$ cat config.mk
export PLATFORM = ihp-sg13g2
export DESIGN_NAME = mult_div_unit
export DESIGN_NICKNAME = d
export VERILOG_FILES = /design/src/rtl/mult_div_unit.sv
export SDC_FILE = /design/constraint.sdc
export NUM_CORES = 1
export LEC_CHECK = 0
export BUFFER_PORTS_ARGS = -buffer_cell sg13g2_buf_4
export CAP_MARGIN = 20
export CORE_AREA = 25 25 244 247
export CTS_BUF_LIST = sg13g2_buf_8
export DETAILED_ROUTE_END_ITERATION = 8
export DIE_AREA = 0 0 269 272
export PLACE_DENSITY = 0.93
export SYNTH_ARGS = -nofsm -noshare
export SYNTH_HDL_FRONTEND = slang
export SYNTH_SLANG_ARGS = --single-unit
$ cat constraint.sdc
create_clock -name clk -period 7.85 [get_ports clk]
set_input_delay 0.785 -clock clk [delete_from_list [all_inputs] [get_ports clk]]
set_output_delay 0.785 -clock clk [all_outputs]
set_load 0.01 [all_outputs]
$ cat src/rtl/mult_div_unit.sv
// Iterative multiply/divide unit with HI/LO result registers.
// A shift-add multiplier and a restoring divider share one 2*WIDTH
// accumulator and retire one bit per cycle. Signed modes work on operand
// magnitudes; the recorded signs are applied in a single FIX cycle.
//
// state | meaning
// IDLE  | waiting for start; MTHI/MTLO accepted
// CALC  | one multiply or divide iteration per cycle, WIDTH cycles
// FIX   | sign correction, HI/LO write, done pulse raised
// DONE  | result just written; start here begins the next operation
module mult_div_unit #(
  parameter int WIDTH = 32
) (
  input  logic             clk,
  input  logic             rst_n,
  input  logic             start,
  input  logic [1:0]       op,
  input  logic [WIDTH-1:0] a,
  input  logic [WIDTH-1:0] b,
  input  logic             mt_hi,
  input  logic             mt_lo,
  input  logic [WIDTH-1:0] wdata,
  output logic             busy,
  output logic             done,
  output logic             div_by_zero,
  output logic [WIDTH-1:0] hi,
  output logic [WIDTH-1:0] lo
);

  typedef enum logic [1:0] {
    IDLE = 2'd0,
    CALC = 2'd1,
    FIX  = 2'd2,
    DONE = 2'd3
  } state_t;

  localparam int            CW   = $clog2(WIDTH);
  localparam logic [CW-1:0] LAST = CW'(WIDTH - 1);

  state_t               state_q;
  logic [CW-1:0]        cnt_q;
  logic                 is_div_q;
  logic                 zero_q;
  logic                 neg_q_q;
  logic                 neg_r_q;
  logic [WIDTH-1:0]     mcand_q;
  logic [2*WIDTH-1:0]   acc_q;
  logic [WIDTH-1:0]     hi_q;
  logic [WIDTH-1:0]     lo_q;
  logic                 busy_q;
  logic                 done_q;
  logic                 dbz_q;

  logic                 signed_op;
  logic                 a_neg;
  logic                 b_neg;
  logic [WIDTH-1:0]     a_mag;
  logic [WIDTH-1:0]     b_mag;
  logic                 b_zero;
  logic [WIDTH:0]       mul_sum;
  logic [2*WIDTH-1:0]   mul_next;
  logic [WIDTH:0]       div_trial;
  logic [2*WIDTH-1:0]   div_next;
  logic [2*WIDTH-1:0]   prod_fix;
  logic [WIDTH-1:0]     quo_fix;
  logic [WIDTH-1:0]     rem_fix;

  // Operand conditioning at latch time: magnitudes for signed modes.
  always_comb begin
    signed_op = ~op[0];
    a_neg     = signed_op & a[WIDTH-1];
    b_neg     = signed_op & b[WIDTH-1];
    a_mag     = a_neg ? -a : a;
    b_mag     = b_neg ? -b : b;
    b_zero    = (b == '0);
  end

  // One iteration of each algorithm; the accumulator holds {upper, lower}.
  // Multiply: upper is the partial product, lower the remaining multiplier bits.
  // Divide: upper is the partial remainder, lower shifts dividend out / quotient in.
  always_comb begin
    mul_sum   = {1'b0, acc_q[2*WIDTH-1:WIDTH]} + (acc_q[0] ? {1'b0, mcand_q} : '0);
    mul_next  = {mul_sum, acc_q[WIDTH-1:1]};
    div_trial = {acc_q[2*WIDTH-1:WIDTH], acc_q[WIDTH-1]} - {1'b0, mcand_q};
    if (div_trial[WIDTH]) begin
      div_next = {acc_q[2*WIDTH-2:0], 1'b0};
    end else begin
      div_next = {div_trial[WIDTH-1:0], acc_q[WIDTH-2:0], 1'b1};
    end
  end

  // Sign application for the FIX cycle.
  always_comb begin
    prod_fix = neg_q_q ? -acc_q : acc_q;
    quo_fix  = neg_q_q ? -acc_q[WIDTH-1:0] : acc_q[WIDTH-1:0];
    rem_fix  = neg_r_q ? -acc_q[2*WIDTH-1:WIDTH] : acc_q[2*WIDTH-1:WIDTH];
  end

  // Control FSM, datapath and HI/LO registers with registered outputs.
  always_ff @(posedge clk) begin
    if (!rst_n) begin
      state_q  <= IDLE;
      cnt_q    <= '0;
      is_div_q <= 1'b0;
      zero_q   <= 1'b0;
      neg_q_q  <= 1'b0;
      neg_r_q  <= 1'b0;
      mcand_q  <= '0;
      acc_q    <= '0;
      hi_q     <= '0;
      lo_q     <= '0;
      busy_q   <= 1'b0;
      done_q   <= 1'b0;
      dbz_q    <= 1'b0;
    end else begin
      done_q <= 1'b0;

      // MT writes only land while idle; a start in the same cycle still
      // launches and its result overwrites HI/LO later.
      if (!busy_q) begin
        if (mt_hi) hi_q <= wdata;
        if (mt_lo) lo_q <= wdata;
      end

      case (state_q)
        IDLE, DONE: begin
          if (start) begin
            busy_q   <= 1'b1;
            dbz_q    <= 1'b0;
            cnt_q    <= '0;
            is_div_q <= op[1];
            zero_q   <= op[1] & b_zero;
            neg_q_q  <= a_neg ^ b_neg;
            neg_r_q  <= a_neg;
            if (op[1] && b_zero) begin
              // Division by zero bypasses CALC; the raw dividend and an
              // all-ones quotient are parked in the accumulator for FIX.
              mcand_q <= '0;
              acc_q   <= {a, {WIDTH{1'b1}}};
              state_q <= FIX;
            end else if (op[1]) begin
              mcand_q <= b_mag;
              acc_q   <= {{WIDTH{1'b0}}, a_mag};
              state_q <= CALC;
            end else begin
              mcand_q <= a_mag;
              acc_q   <= {{WIDTH{1'b0}}, b_mag};
              state_q <= CALC;
            end
          end else begin
            state_q <= IDLE;
          end
        end

        CALC: begin
          acc_q <= is_div_q ? div_next : mul_next;
          if (cnt_q == LAST) begin
            state_q <= FIX;
          end else begin
            cnt_q <= cnt_q + CW'(1);
          end
        end

        FIX: begin
          if (zero_q) begin
            hi_q  <= acc_q[2*WIDTH-1:WIDTH];
            lo_q  <= acc_q[WIDTH-1:0];
            dbz_q <= 1'b1;
          end else if (is_div_q) begin
            hi_q <= rem_fix;
            lo_q <= quo_fix;
          end else begin
            hi_q <= prod_fix[2*WIDTH-1:WIDTH];
            lo_q <= prod_fix[WIDTH-1:0];
          end
          done_q  <= 1'b1;
          busy_q  <= 1'b0;
          state_q <= DONE;
        end

        default: begin
          state_q <= IDLE;
          busy_q  <= 1'b0;
        end
      endcase
    end
  end

  assign busy        = busy_q;
  assign done        = done_q;
  assign div_by_zero = dbz_q;
  assign hi          = hi_q;
  assign lo          = lo_q;

endmodule
== Word level (Yosys, flattened, before mapping) ==
Index checks and enable logic that the tools add are counted.
Word-level totals
  output and inout port bits: 67
  memories kept: 0
  input bits: 103
  bits in registers: 174
  memory bits (read-only): 0
  bits in writable memories: 0
  bits in latches: 0
Cells by class
  mux-type cells: 37
  add/subtract/negate cells: 8
  shifts and indexed selects: 0
  bitwise logic cells: 5
  order comparisons: 0
  eq/ne operators: 9
  $mul: 0
  div/mod/pow operators: 0
  reduce and logical (&&, ||, !) cells: 15
Operators with widths (count)
  two-way mux 32 bit: 18
  two-way mux 64 bit: 5
  negation 32 bit: 4
  case mux 64 bit (2 select lines): 1
  negation 64 bit: 1
  adder 32 x 32 -> 33 bit: 1
  subtractor 33 x 32 -> 33 bit: 1
  logical NOT 32 bit: 1
  two-way mux 5 bit: 2
  case mux 5 bit (2 select lines): 1
  AND reduction 2 bit: 5
  != test 2 bit (second input constant): 4
  nonzero test 2 bit: 4
  two-way mux 2 bit: 3
  case mux 2 bit (3 select lines): 1
  AND reduction 3 bit: 2
  adder 5 x 1 -> 5 bit (second input constant): 1
  equality test 5 bit (second input constant): 1
  equality test 2 bit (second input constant): 2
  two-way mux 1 bit: 4
  case mux 1 bit (2 select lines): 2
  bitwise AND 1 bit: 3
  equality test 2 x 1 -> 1 bit (second input constant): 1
  logical NOT 2 bit: 1
  5 further kinds: 5

== Logic depth before layout (Yosys ltp) ==
Gate-level depths: netlist of run 1.
  depth in word-level cells: 7
  mapped depth: 21
  gate-level depth less buffers: 15

== Worst setup path after synthesis of run 1 ==
Ideal clock, no wire load.
  path type: input-to-reg
  start: input port b[0]
  end: register acc_q[47]
  cell stages on the path: 19
  required time: 7733 ps
  setup slack: 4892 ps
  arrival: 2841 ps
  library setup time: 117 ps
  path through: buf_4 or4_1 buf_2 nor4_2 nand2b_2 nor4_2 nand4_1 nor3_2 nand3_1 nor3_2 nor2b_2 nand2b_1 buf_4 nor3_2 buf_4 buf_8 nand3_1 o21ai_1 a21o_1
Between the ends
  longest elaborated chain between the ends: 5
RTL lines
  start, declared: line 19  | input logic [WIDTH-1:0] b,
  logical NOT 32 bit: line 75  | b_zero = (b == '0);
  logical AND 1 bit: line 135  | if (op[1] && b_zero) begin
  two-way mux 64 bit: line 135
  two-way mux 64 bit: line 127  | if (start) begin
  case mux 64 bit (2 select lines): line 125  | case (state_q)
  end signal, assigned: line 139  | acc_q <= {a, {WIDTH{1'b1}}};
  end signal, assigned: line 143  | acc_q <= {{WIDTH{1'b0}}, a_mag};
  end signal, assigned: line 147  | acc_q <= {{WIDTH{1'b0}}, b_mag};
  end, declared: line 47  | logic [2*WIDTH-1:0] acc_q;
No other way between the ends. The select of a mux whose other input is x is not followed.
A chain may end at the register's enable or synchronous reset.

== Worst setup path after layout of run 1 ==
  start: register acc_q[31]
  end: register acc_q[39]
Between the ends
  longest elaborated chain between the ends: 4
RTL lines
  subtractor 33 x 32 -> 33 bit: line 84  | div_trial = {acc_q[2*WIDTH-1:WIDTH], acc_q[WIDTH-1]} - {1'b0, mcand_q};
  two-way mux 64 bit: line 85  | if (div_trial[WIDTH]) begin
  two-way mux 64 bit: line 156  | acc_q <= is_div_q ? div_next : mul_next;
  case mux 64 bit (2 select lines): line 125
No other way between the ends.

==> flow_summary.toml, run 1 <==
[place]
place_ws_ns = 3.89
port_buffers = 169
post-dp-hpwl_um = 69800
routabilityCongestion = 0.612

[global_routing]
grt_max_degree = 17
grt_pass1_vias = 18500
grt_pass1_wl_um = 134000
grt_usage_pct = 15.6
grt_overflow = 0
antenna_found_initial = 0

[floorplan]
num_tap_cells = 0
die_y_um = 272
core_um2 = 47900
ios = 170
rows = 58
die-area_um2 = 73200
die_width_um = 269
initial_utilization_pct = 66.9

[pwr]
ir_worst_vdd_mv = 2.96
p_per_area_nw_per_um2 = 122
leakage_uw = 1.00

[hold_path]
min_from = "lo[25]"
holdPathEnd = "lo[25]"
holdCritPathClass = "flop to flop"
hold_depth = 2

[setup_path]
crit_fanout = 8
r2r_slack_ns = 3.75
max_stage_delay_ns = 0.44
critPathArrivalTime_ns = 4.28
rr_startpoint = "acc_q[31]"
path_common_cell = "a221oi_1"
cp_cell_sequence = "nor2b_2, a21o_1, a221oi_1, o21ai_1, a221oi_1, a21o_1, nand4_1, a221oi_1, a221oi_1, mux2_1, and2_2, buf_1, buf_1, buf_1, buf_1, nor2_1, xnor2_1, a221oi_1, nor2_1"
crit_required_ns = 8.04
r2r-end = "acc_q[39]"
start_kind = "flop"
crit_slowest_cell = "a221oi_1"
worstSetupPathType = "flop to flop"
r2r_cells = 19
end_kind = "flop"

[synthesis]
mappedNetlistArea_um2 = 32000
synthMuxAreaShare_pct = 3.57
synthCells = 2612
synth_seq_area_share_pct = 26.6
ys_types = 40
synth-xor-area-share_pct = 10.4
synth_comb_area_leader = "simple AND/OR/NAND/NOR gates"
synth_seq_cells = 174
yosysWarnings = 1
synth_simple_gate_area_share_pct = 28.3
ys.flop_type = "dfrbpq_1"
avgSynthCellArea_um2 = 12.3
synth_compound_area_share_pct = 20.5

[route]
wl_um = 89700
wire_per_inst_um = 30.8
first_pass_iters = 5
via_per_inst = 7.04
wl_metal3_um = 38800
ant_nets = 0
drt_iter0_drc = 2269
metal2_length_um = 38600
vias = 20500
drc = 0
metal4WireLength_um = 12000

[timing]
finalMaxSlewViolations = 0
skew_ns = 0.0148
setup_violations = 0
slew_headroom_pct = 69.3
hold_ws_ns = 0.300
rsz0062_at_grt = "false"
finalCritPeriodShare_pct = 52.2
hold_violations = 0
finalSetupTns_ns = 0
drv_fanout = 1
tightest_slew_ns = 0.770
min_period_ns = 4.10
max_freq_mhz = 244
setup_slack_ns = 3.75

[clocking]
hold_buffers = 0
clkSinkCount = 174
cts_resized = 0
cts_setup_buffers = 0
cts_buffer_depth = 3
htreeDepth = 5
cts_tree = "built"
cts_inserted_buffers = 49
clk_pin_slew_worst_paths_ns = 0.03
root_buffer = "buf_8"
clk_latency_ns = 0.31

[layout]
syn2layout_area_growth_pct = 11.6
multi_input_area_um2 = 20100
antenna_cells = 0
final_net_count = 3005
regArea_um2 = 8520
fillers = 2047
drive_gt1_share_pct = 8.99

[status]
status = "finished, violations left"
violations = "fanout limit"

[run]
maxCapViolCount = 0
-- area by class of cell --
| cell class | count | share of cell area, % |
|---|---|---|
| clock inverters | 14 | 0.213 |
| clock buffers | 49 | 3.23 |
| repair buffers | 408 | 11.7 |
| multi-input cells | 2017 | 56.3 |
| flip-flops and latches | 174 | 23.8 |
| inverters | 78 | 1.20 |
| tie cells | 174 | 3.53 |
-- routing by layer --
metal	GRT usage, %	part of all wire [%]	up-vias
Metal3	23.5	43	1760
Metal1	-	-	9329
Metal5	0	0.35	-
Metal2	38.7	43	9380
Metal4	2.17	13	42
-- per-stage QoR --
stage	cell area (µm²)	cells	power (µW)	utilization [%]
finish	35700	2914	4380	74.6
detailed placement	34500	2851	3500	72.1
global route	35700	2914	4570	74.6
floorplan	33300	2785	3070	-
CTS	35700	2914	4290	74.6
global placement	34500	2851	3410	72.1
-- cells in the mapped netlist, types with 10 or more instances --
master | instances | share of area (%)
a221oi_1 | 81 | 3.7
buf_2 | 33 | 0.93
a21o_1 | 33 | 1.3
xnor2_1 | 167 | 7.6
nor4_1 | 20 | 0.68
or2_1 | 26 | 0.74
or4_1 | 11 | 0.50
mux2_1 | 63 | 3.6
nand2b_1 | 38 | 1.1
and3_1 | 10 | 0.40
dfrbpq_1 | 174 | 27
or3_1 | 12 | 0.48
xor2_1 | 63 | 2.9
nor3_1 | 93 | 2.6
buf_4 | 23 | 1.0
inv_1 | 76 | 1.3
o21ai_1 | 235 | 6.7
nand2_1 | 264 | 6.0
nor2b_1 | 39 | 1.1
buf_1 | 275 | 6.2
nand4_1 | 18 | 0.61
and2_1 | 33 | 0.93
nand3_1 | 82 | 2.3
nand3b_1 | 13 | 0.52
a21oi_1 | 262 | 7.4
a22oi_1 | 32 | 1.1
nor2_1 | 375 | 8.5
nor2_2 | 10 | 0.34
-- sequential cells by signal, indices dropped and copies added, names as in the netlist, 2 cells and up --
| register | flops |
|---|---|
| hi | 32 |
| acc_q | 64 |
| mcand_q | 32 |
| state_q | 2 |
| cnt_q | 5 |
| lo | 32 |
-- cells in the final DEF, fill, tap and decap left out, types with 8 or more instances in the layout --
| master | n |
|---|---|
| a21o_1 | 33 |
| a21oi_1 | 262 |
| a221oi_1 | 81 |
| a22oi_1 | 32 |
| and2_1 | 33 |
| and3_1 | 10 |
| buf_1 | 239 |
| buf_4 | 169 |
| buf_8 | 49 |
| dfrbpq_1 | 174 |
| inv_1 | 90 |
| mux2_1 | 63 |
| nand2_1 | 264 |
| nand2b_1 | 38 |
| nand3_1 | 82 |
| nand3b_1 | 13 |
| nand4_1 | 18 |
| nor2_1 | 375 |
| nor2_2 | 10 |
| nor2b_1 | 39 |
| nor3_1 | 93 |
| nor4_1 | 20 |
| nor4_2 | 8 |
| o21ai_1 | 235 |
| or2_1 | 26 |
| or3_1 | 12 |
| or4_1 | 11 |
| tiehi | 174 |
| xnor2_1 | 167 |
| xor2_1 | 63 |
-- critical path: cells and delay by family (launching register included) --
family                    cells  cell delay [ns]
AOI/OAI and AO/OA             8             1.81
buffers and inverters         4             0.92
and+or+nand+nor               5             0.62
DFF                           1             0.30
muxes                         1             0.18
xor gates and xnor gates      1             0.12
-- cells by family (layout without fill, tap and decap cells) --
family,after synthesis,in the layout
xor+xnor,230,230
compound gates,650,650
simple gates,1074,1074
mux,63,63
buf+inv,420,549
other cells,1,174
flops,174,174
-- worst max path at each step --
stage	from	to	slack [ns]	cells past startpoint
6_report	acc_q[31]	acc_q[39]	3.75	19
3_5_place_dp	acc_q[31]	acc_q[39]	3.89	19
5_1_grt	acc_q[31]	acc_q[39]	3.54	19
2_1_floorplan	b[0]	acc_q[47]	4.89	19
4_1_cts	acc_q[31]	acc_q[39]	3.87	19
3_3_place_gp	acc_q[31]	acc_q[38]	4.06	19
-- where the power goes --
part | internal (µW) | switching (µW) | total (µW)
combinational | 759 | 1250 | 2010
clock | 463 | 310 | 774
sequential | 1450 | 149 | 1590
total | 2670 | 1710 | 4380
Note: power is estimated with default switching activity, not from simulation.
==> run 2: changes to the inputs <==
Settings changed: CORE_AREA 25 25 244 247 to 25 25 252 255, DIE_AREA 0 0 269 272 to 0 0 277 280, PLACE_DENSITY 0.93 to 0.87.
Clock period 7.85 ns to 4.15 ns, I/O delays scaled along.
==> flow_summary.toml, run 2 (same netlist as run 1, synthesis figures left out) <==
[layout]
largest_reg_flops = 64
fin_area_um2 = 35800
final_net_count = 3007
final_common_cell = "nor2_1"
fillers = 2456
drive_gt1_share_pct = 9.02
final_cell_mix = "375 x nor2_1, 264 x nand2_1, 262 x a21oi_1, 240 x buf_1, 235 x o21ai_1"
syn2layout_area_growth_pct = 11.7
utilization_pct = 69.6
top_register = "acc_q"
antenna_cells = 0

[clocking]
cts_resized = 0
cts_tree = "built"
clk_pin_slew_worst_paths_ns = 0.03
cts_setup_buffers = 0
clkSinkCount = 174
clk_latency_ns = 0.31
hold_buffers = 0
htreeDepth = 5
cts_buffer_depth = 3
cts_inserted_buffers = 49
root_buffer = "buf_8"

[hold_path]
holdCritPathClass = "flop to flop"

[timing]
finalSetupTns_ns = 0
min_period_ns = 3.42
max_freq_mhz = 292
hold_violations = 0
setup_violations = 0
tightest_slew_ns = 0.554
finalMaxSlewViolations = 0
rsz0062_at_grt = "false"
drv_fanout = 1
slew_headroom_pct = 77.9
skew_ns = 0.0134
finalCritPeriodShare_pct = 82.5

[floorplan]
core_um2 = 51400
die_width_um = 277
rows = 60
initial_utilization_pct = 62.3
die_y_um = 280
num_tap_cells = 0
die-area_um2 = 77600
ios = 170

[global_routing]
grt_usage_pct = 14.2
grt_overflow = 0
grt_pass1_vias = 18400
grt_pass1_wl_um = 130000
grt_max_degree = 17
antenna_found_initial = 0

[pwr]
combPwrFrac_pct = 46.0
seqPwrFrac_pct = 36.4
internal-power_uw = 5060
ir_worst_vdd_mv = 4.69
p_sw_uw = 3170
leakage_uw = 1.19
p_clk_share_pct = 17.6
switching_share_pct = 38.5
p_per_area_nw_per_um2 = 230

[status]
status = "finished, violations left"
violations = "fanout limit"

[setup_path]
end_kind = "flop"
max_stage_delay_ns = 0.29
crit_fanout = 8
critPathArrivalTime_ns = 3.58
path_common_cell = "a221oi_1"
crit_required_ns = 4.30
start_kind = "flop"
worstSetupPathType = "flop to flop"
crit_slowest_cell = "a221oi_1"
cp_cell_sequence = "buf_1, nor2b_1, o21ai_1, a21o_1, and2_1, a221oi_1, a21o_1, nand4_1, a221oi_1, a221oi_1, mux2_1, and2_2, buf_2, buf_1, nor3_2, xor2_1, a22oi_1, a221oi_1"

[route]
via_per_inst = 6.79
wl_um = 85600
drc = 0
first_pass_iters = 5
wire_per_inst_um = 29.4
ant_nets = 0
vias = 19800
drt_iter0_drc = 1848

[place]
post-dp-hpwl_um = 69800
placed_cell_area_um2 = 34500
port_buffers = 169
routabilityCongestion = 0.604

[run]
maxCapViolCount = 0
run 2: cell count changes in the layout (fill, tap and decap cells not counted):
cell | previous run | this run
buf_1 | 239 | 240
buf_2 | 0 | 1
run 2: worst max-delay path: cells and delay by family, from the launching register on:
| family | cells | cell delay (ns) |
|---|---|---|
| AOI/OAI and AO/OA | 8 | 1.41 |
| and+or+nand+nor | 5 | 0.74 |
| buffers and inverters | 3 | 0.53 |
| DFF | 1 | 0.28 |
| muxes | 1 | 0.18 |
| xor gates and xnor gates | 1 | 0.13 |
run 2: cell type report:
class / count / area, µm² / area share (%)
multi-input combinational: 2017 / 20100 / 56.2
sequential: 174 / 8520 / 23.8
timing repair buffer: 410 / 4200 / 11.8
tie: 174 / 1260 / 3.53
clock buffer: 49 / 1160 / 3.23
inverter: 78 / 428 / 1.20
clock inverter: 14 / 76.2 / 0.213
run 2: power groups by stage:
stage                     combinational, µW  sequential (µW)  clock (µW)
final                                  3780             3000        1450
after global routing                   4090             3030        1520
after CTS                              3670             2990        1440
after detailed placement               3640             3010           0
after global placement                 3510             2990           0
after floorplan                        2980             2830           0
run 2: worst paths after layout:
path         startpoint   endpoint  slack, ns  cells after the start
max           acc_q[39]  acc_q[34]       0.73                     18
min              lo[29]     lo[29]       0.29                      2
max reg2reg   acc_q[39]  acc_q[34]       0.73                     18
min reg2reg      lo[29]     lo[29]       0.29                      2
run 2: per-layer routing:
metal | wire [µm] | part of all wire [%] | track usage (%) | up-vias
Metal1 | - | - | - | 9332
Metal3 | 38700 | 45 | 22.5 | 1394
Metal2 | 37600 | 44 | 34.0 | 9033
Metal5 | 192 | 0.22 | 0 | -
Metal4 | 9220 | 11 | 1.60 | 28
run 2: through the flow:
stage	setup WS, ns	hold WS [ns]	power (µW)	instances
3_3_place_gp	0.899	0.282	6500	2853
3_5_place_dp	0.791	0.287	6650	2853
5_1_grt	0.539	0.266	8640	2916
2_1_floorplan	1.56	0.281	5810	2785
4_1_cts	0.814	0.269	8100	2916
6_report	0.725	0.292	8230	2916
==> run 3: changes to the inputs <==
Settings changed: ABC_AREA from default to 1, CORE_AREA 25 25 252 255 to 25 25 250 253, DIE_AREA 0 0 277 280 to 0 0 275 278, PLACE_DENSITY 0.87 to 0.83.
Clock period 4.15 ns to 2.95 ns, I/O delays scaled along.
==> flow_summary.toml, run 3 <==
[timing]
max_freq_mhz = 215
skew_ns = 0.0132
finalCritPeriodShare_pct = 158
slew_headroom_pct = 84.1
rsz0062_at_grt = "true"
hold_violations = 0
hold_ws_ns = 0.194
setup_slack_ns = -1.70
finalMaxSlewViolations = 0
tightest_slew_ns = 0.398
drv_fanout = 1
setup_violations = 121
min_period_ns = 4.65

[floorplan]
die-area_um2 = 76500
die_y_um = 278
ios = 170
rows = 59
die_width_um = 275
core_um2 = 50000
num_tap_cells = 0
initial_utilization_pct = 55.9

[synthesis]
synth_top_area_share_pct = 30.5
synth_area_leaders = "dfrbpq_1 31%, a21oi_1 13%, o21ai_1 8.7%"
yosysWarnings = 1
avgSynthCellArea_um2 = 11.5
synth_compound_area_share_pct = 26.1
synth.largest_area_cell = "dfrbpq_1"
synthMuxAreaShare_pct = 0.195
ys.flop_type = "dfrbpq_1"
synth_seq_cells = 174
synth_common_cells = "402 x a21oi_1, 307 x nand2_1, 268 x o21ai_1, 228 x inv_1, 222 x nor2_1"
synth_seq_area_share_pct = 30.5
yosysMostFrequentCell = "a21oi_1"
synthCells = 2421
synth-xor-area-share_pct = 4.42
mappedNetlistArea_um2 = 27900
synth_simple_gate_area_share_pct = 28.3
synth_comb_area_leader = "simple AND/OR/NAND/NOR gates"
ys_types = 33

[setup_path]
critPathArrivalTime_ns = 4.84
r2r-end = "hi[8]"
path_common_cell = "nor2_2"
worstSetupPathType = "flop to flop"
crit_slowest_cell = "dfrbpq_2"
crit_required_ns = 3.14
crit_fanout = 4
rr_startpoint = "acc_q[0]"
r2r_slack_ns = -1.70
max_stage_delay_ns = 0.21
r2r_cells = 42
startpoint = "acc_q[0]"
start_kind = "flop"
end_kind = "flop"

[route]
ant_nets = 0
metal2_length_um = 45300
wl_metal3_um = 45400
via_per_inst = 7.28
wl_um = 127000
drc = 0
metal4WireLength_um = 32600
wire_per_inst_um = 35.3
first_pass_iters = 6
drt_iter0_drc = 3855
vias = 26100

[layout]
drive_gt1_share_pct = 16.7
syn2layout_area_growth_pct = 44.3
largest_reg_flops = 64
final_cell_mix = "855 x buf_1, 332 x a21oi_1, 268 x o21ai_1, 225 x inv_1, 225 x nand2_1"
final_common_cell = "buf_1"
fillers = 1717
regArea_um2 = 8530
fin_cells = 3590
final_net_count = 3681
top_register = "acc_q"
antenna_cells = 0
multi_input_area_um2 = 17400

[pwr]
ir_worst_vdd_mv = 8.20
p_per_area_nw_per_um2 = 256
leakage_uw = 0.982

[clocking]
cts_inserted_buffers = 49
hold_buffers = 0
cts_buffer_depth = 3
clk_latency_ns = 0.32
clk_pin_slew_worst_paths_ns = 0.04
clkSinkCount = 174
cts_tree = "built"
htreeDepth = 5
root_buffer = "buf_8"

[hold_path]
hold_depth = 3
min_from = "wdata[13]"
holdPathEnd = "hi[13]"
holdCritPathClass = "primary input to flop"

[place]
routabilityCongestion = 0.595
port_buffers = 169
post-dp-hpwl_um = 74900
dp.cells = 3102

[global_routing]
antenna_found_initial = 0
grt_pass1_wl_um = 161000
grt_max_degree = 17
grt_overflow = 0
grt_usage_pct = 18.2
grt_pass1_vias = 21600

[status]
violations = "fanout limit, setup timing"
status = "finished, violations left"

[run]
maxCapViolCount = 0
[run 3: cell types whose count changed in the layout (fill, tap and decap cells not counted), moves of 51 or more]
cell and change:
nand2_2 +93, buf_2 +74, inv_1 +135, nand3_1 +93
buf_1 +615, a21oi_2 +67, a21oi_1 +70, nor3_1 -51
mux2_1 -60, xnor2_1 -97, nor2_1 -190
[run 3: metal layers]
layer	vias to the layer above	GRT usage, %	part of all wire (%)
Metal5	-	0.228	2.8
Metal4	572	6.51	26
Metal3	3920	25.5	36
Metal2	11200	43.3	36
Metal1	10400	-	-
[run 3: report_power, final]
group          switching, µW  internal [µW]
combinational           2680           1580
clock                    930           1240
sequential               267           3630
[run 3: area by class of cell]
class | count | share of cell area (%)
multi-input combinational | 1799 | 43.1
timing repair buffer | 1144 | 26.1
sequential | 174 | 21.2
inverter | 236 | 3.42
tie | 174 | 3.13
clock buffer | 49 | 2.87
clock inverter | 14 | 0.189
[run 3: kinds of logic after synthesis]
logic type | count (synthesis)
compound gates | 762
xor+xnor | 85
buf+inv | 447
flops | 174
mux | 3
other cells | 1
simple gates | 949
[run 3: worst max-delay path, delay by kind of cell (launching register included)]
kind | cells | cell delay [ns]
flip-flops | 1 | 0.21
AND/OR/NAND/NOR | 29 | 3.07
AO/OA/AOI/OAI | 4 | 0.47
buffers and inverters | 9 | 0.79
[run 3: what timing repair did]
| action | CTS | global route |
|---|---|---|
| pin swaps | 39 | 130 |
| resized for setup | 78 | 238 |
| setup buffers | 425 | 216 |
| endpoints found under the setup margin | 104 | 118 |
[run 3: worst max path at each step]
stage / endpoint
2_1_floorplan: hi[27]
3_3_place_gp: hi[27]
3_5_place_dp: hi[27]
4_1_cts: lo[5]
5_1_grt: hi[8]
6_report: hi[8]
[run 3: per-stage QoR]
step / utilization (%) / setup TNS (ns) / total power, µW / setup slack (ns) / instance area [µm²]
final: 80.6 / -112.53 / 10300 / -1.70 / 40300
after global routing: 80.6 / -125.33 / 10500 / -1.75 / 40300
after CTS: 78.3 / -41.74 / 9350 / -0.664 / 39200
after detailed placement: 69.0 / -62.54 / 7040 / -0.749 / 34500
after global placement: 69.0 / -49.25 / 6930 / -0.588 / 34500
after floorplan: - / -23.72 / 5730 / -0.446 / 29600
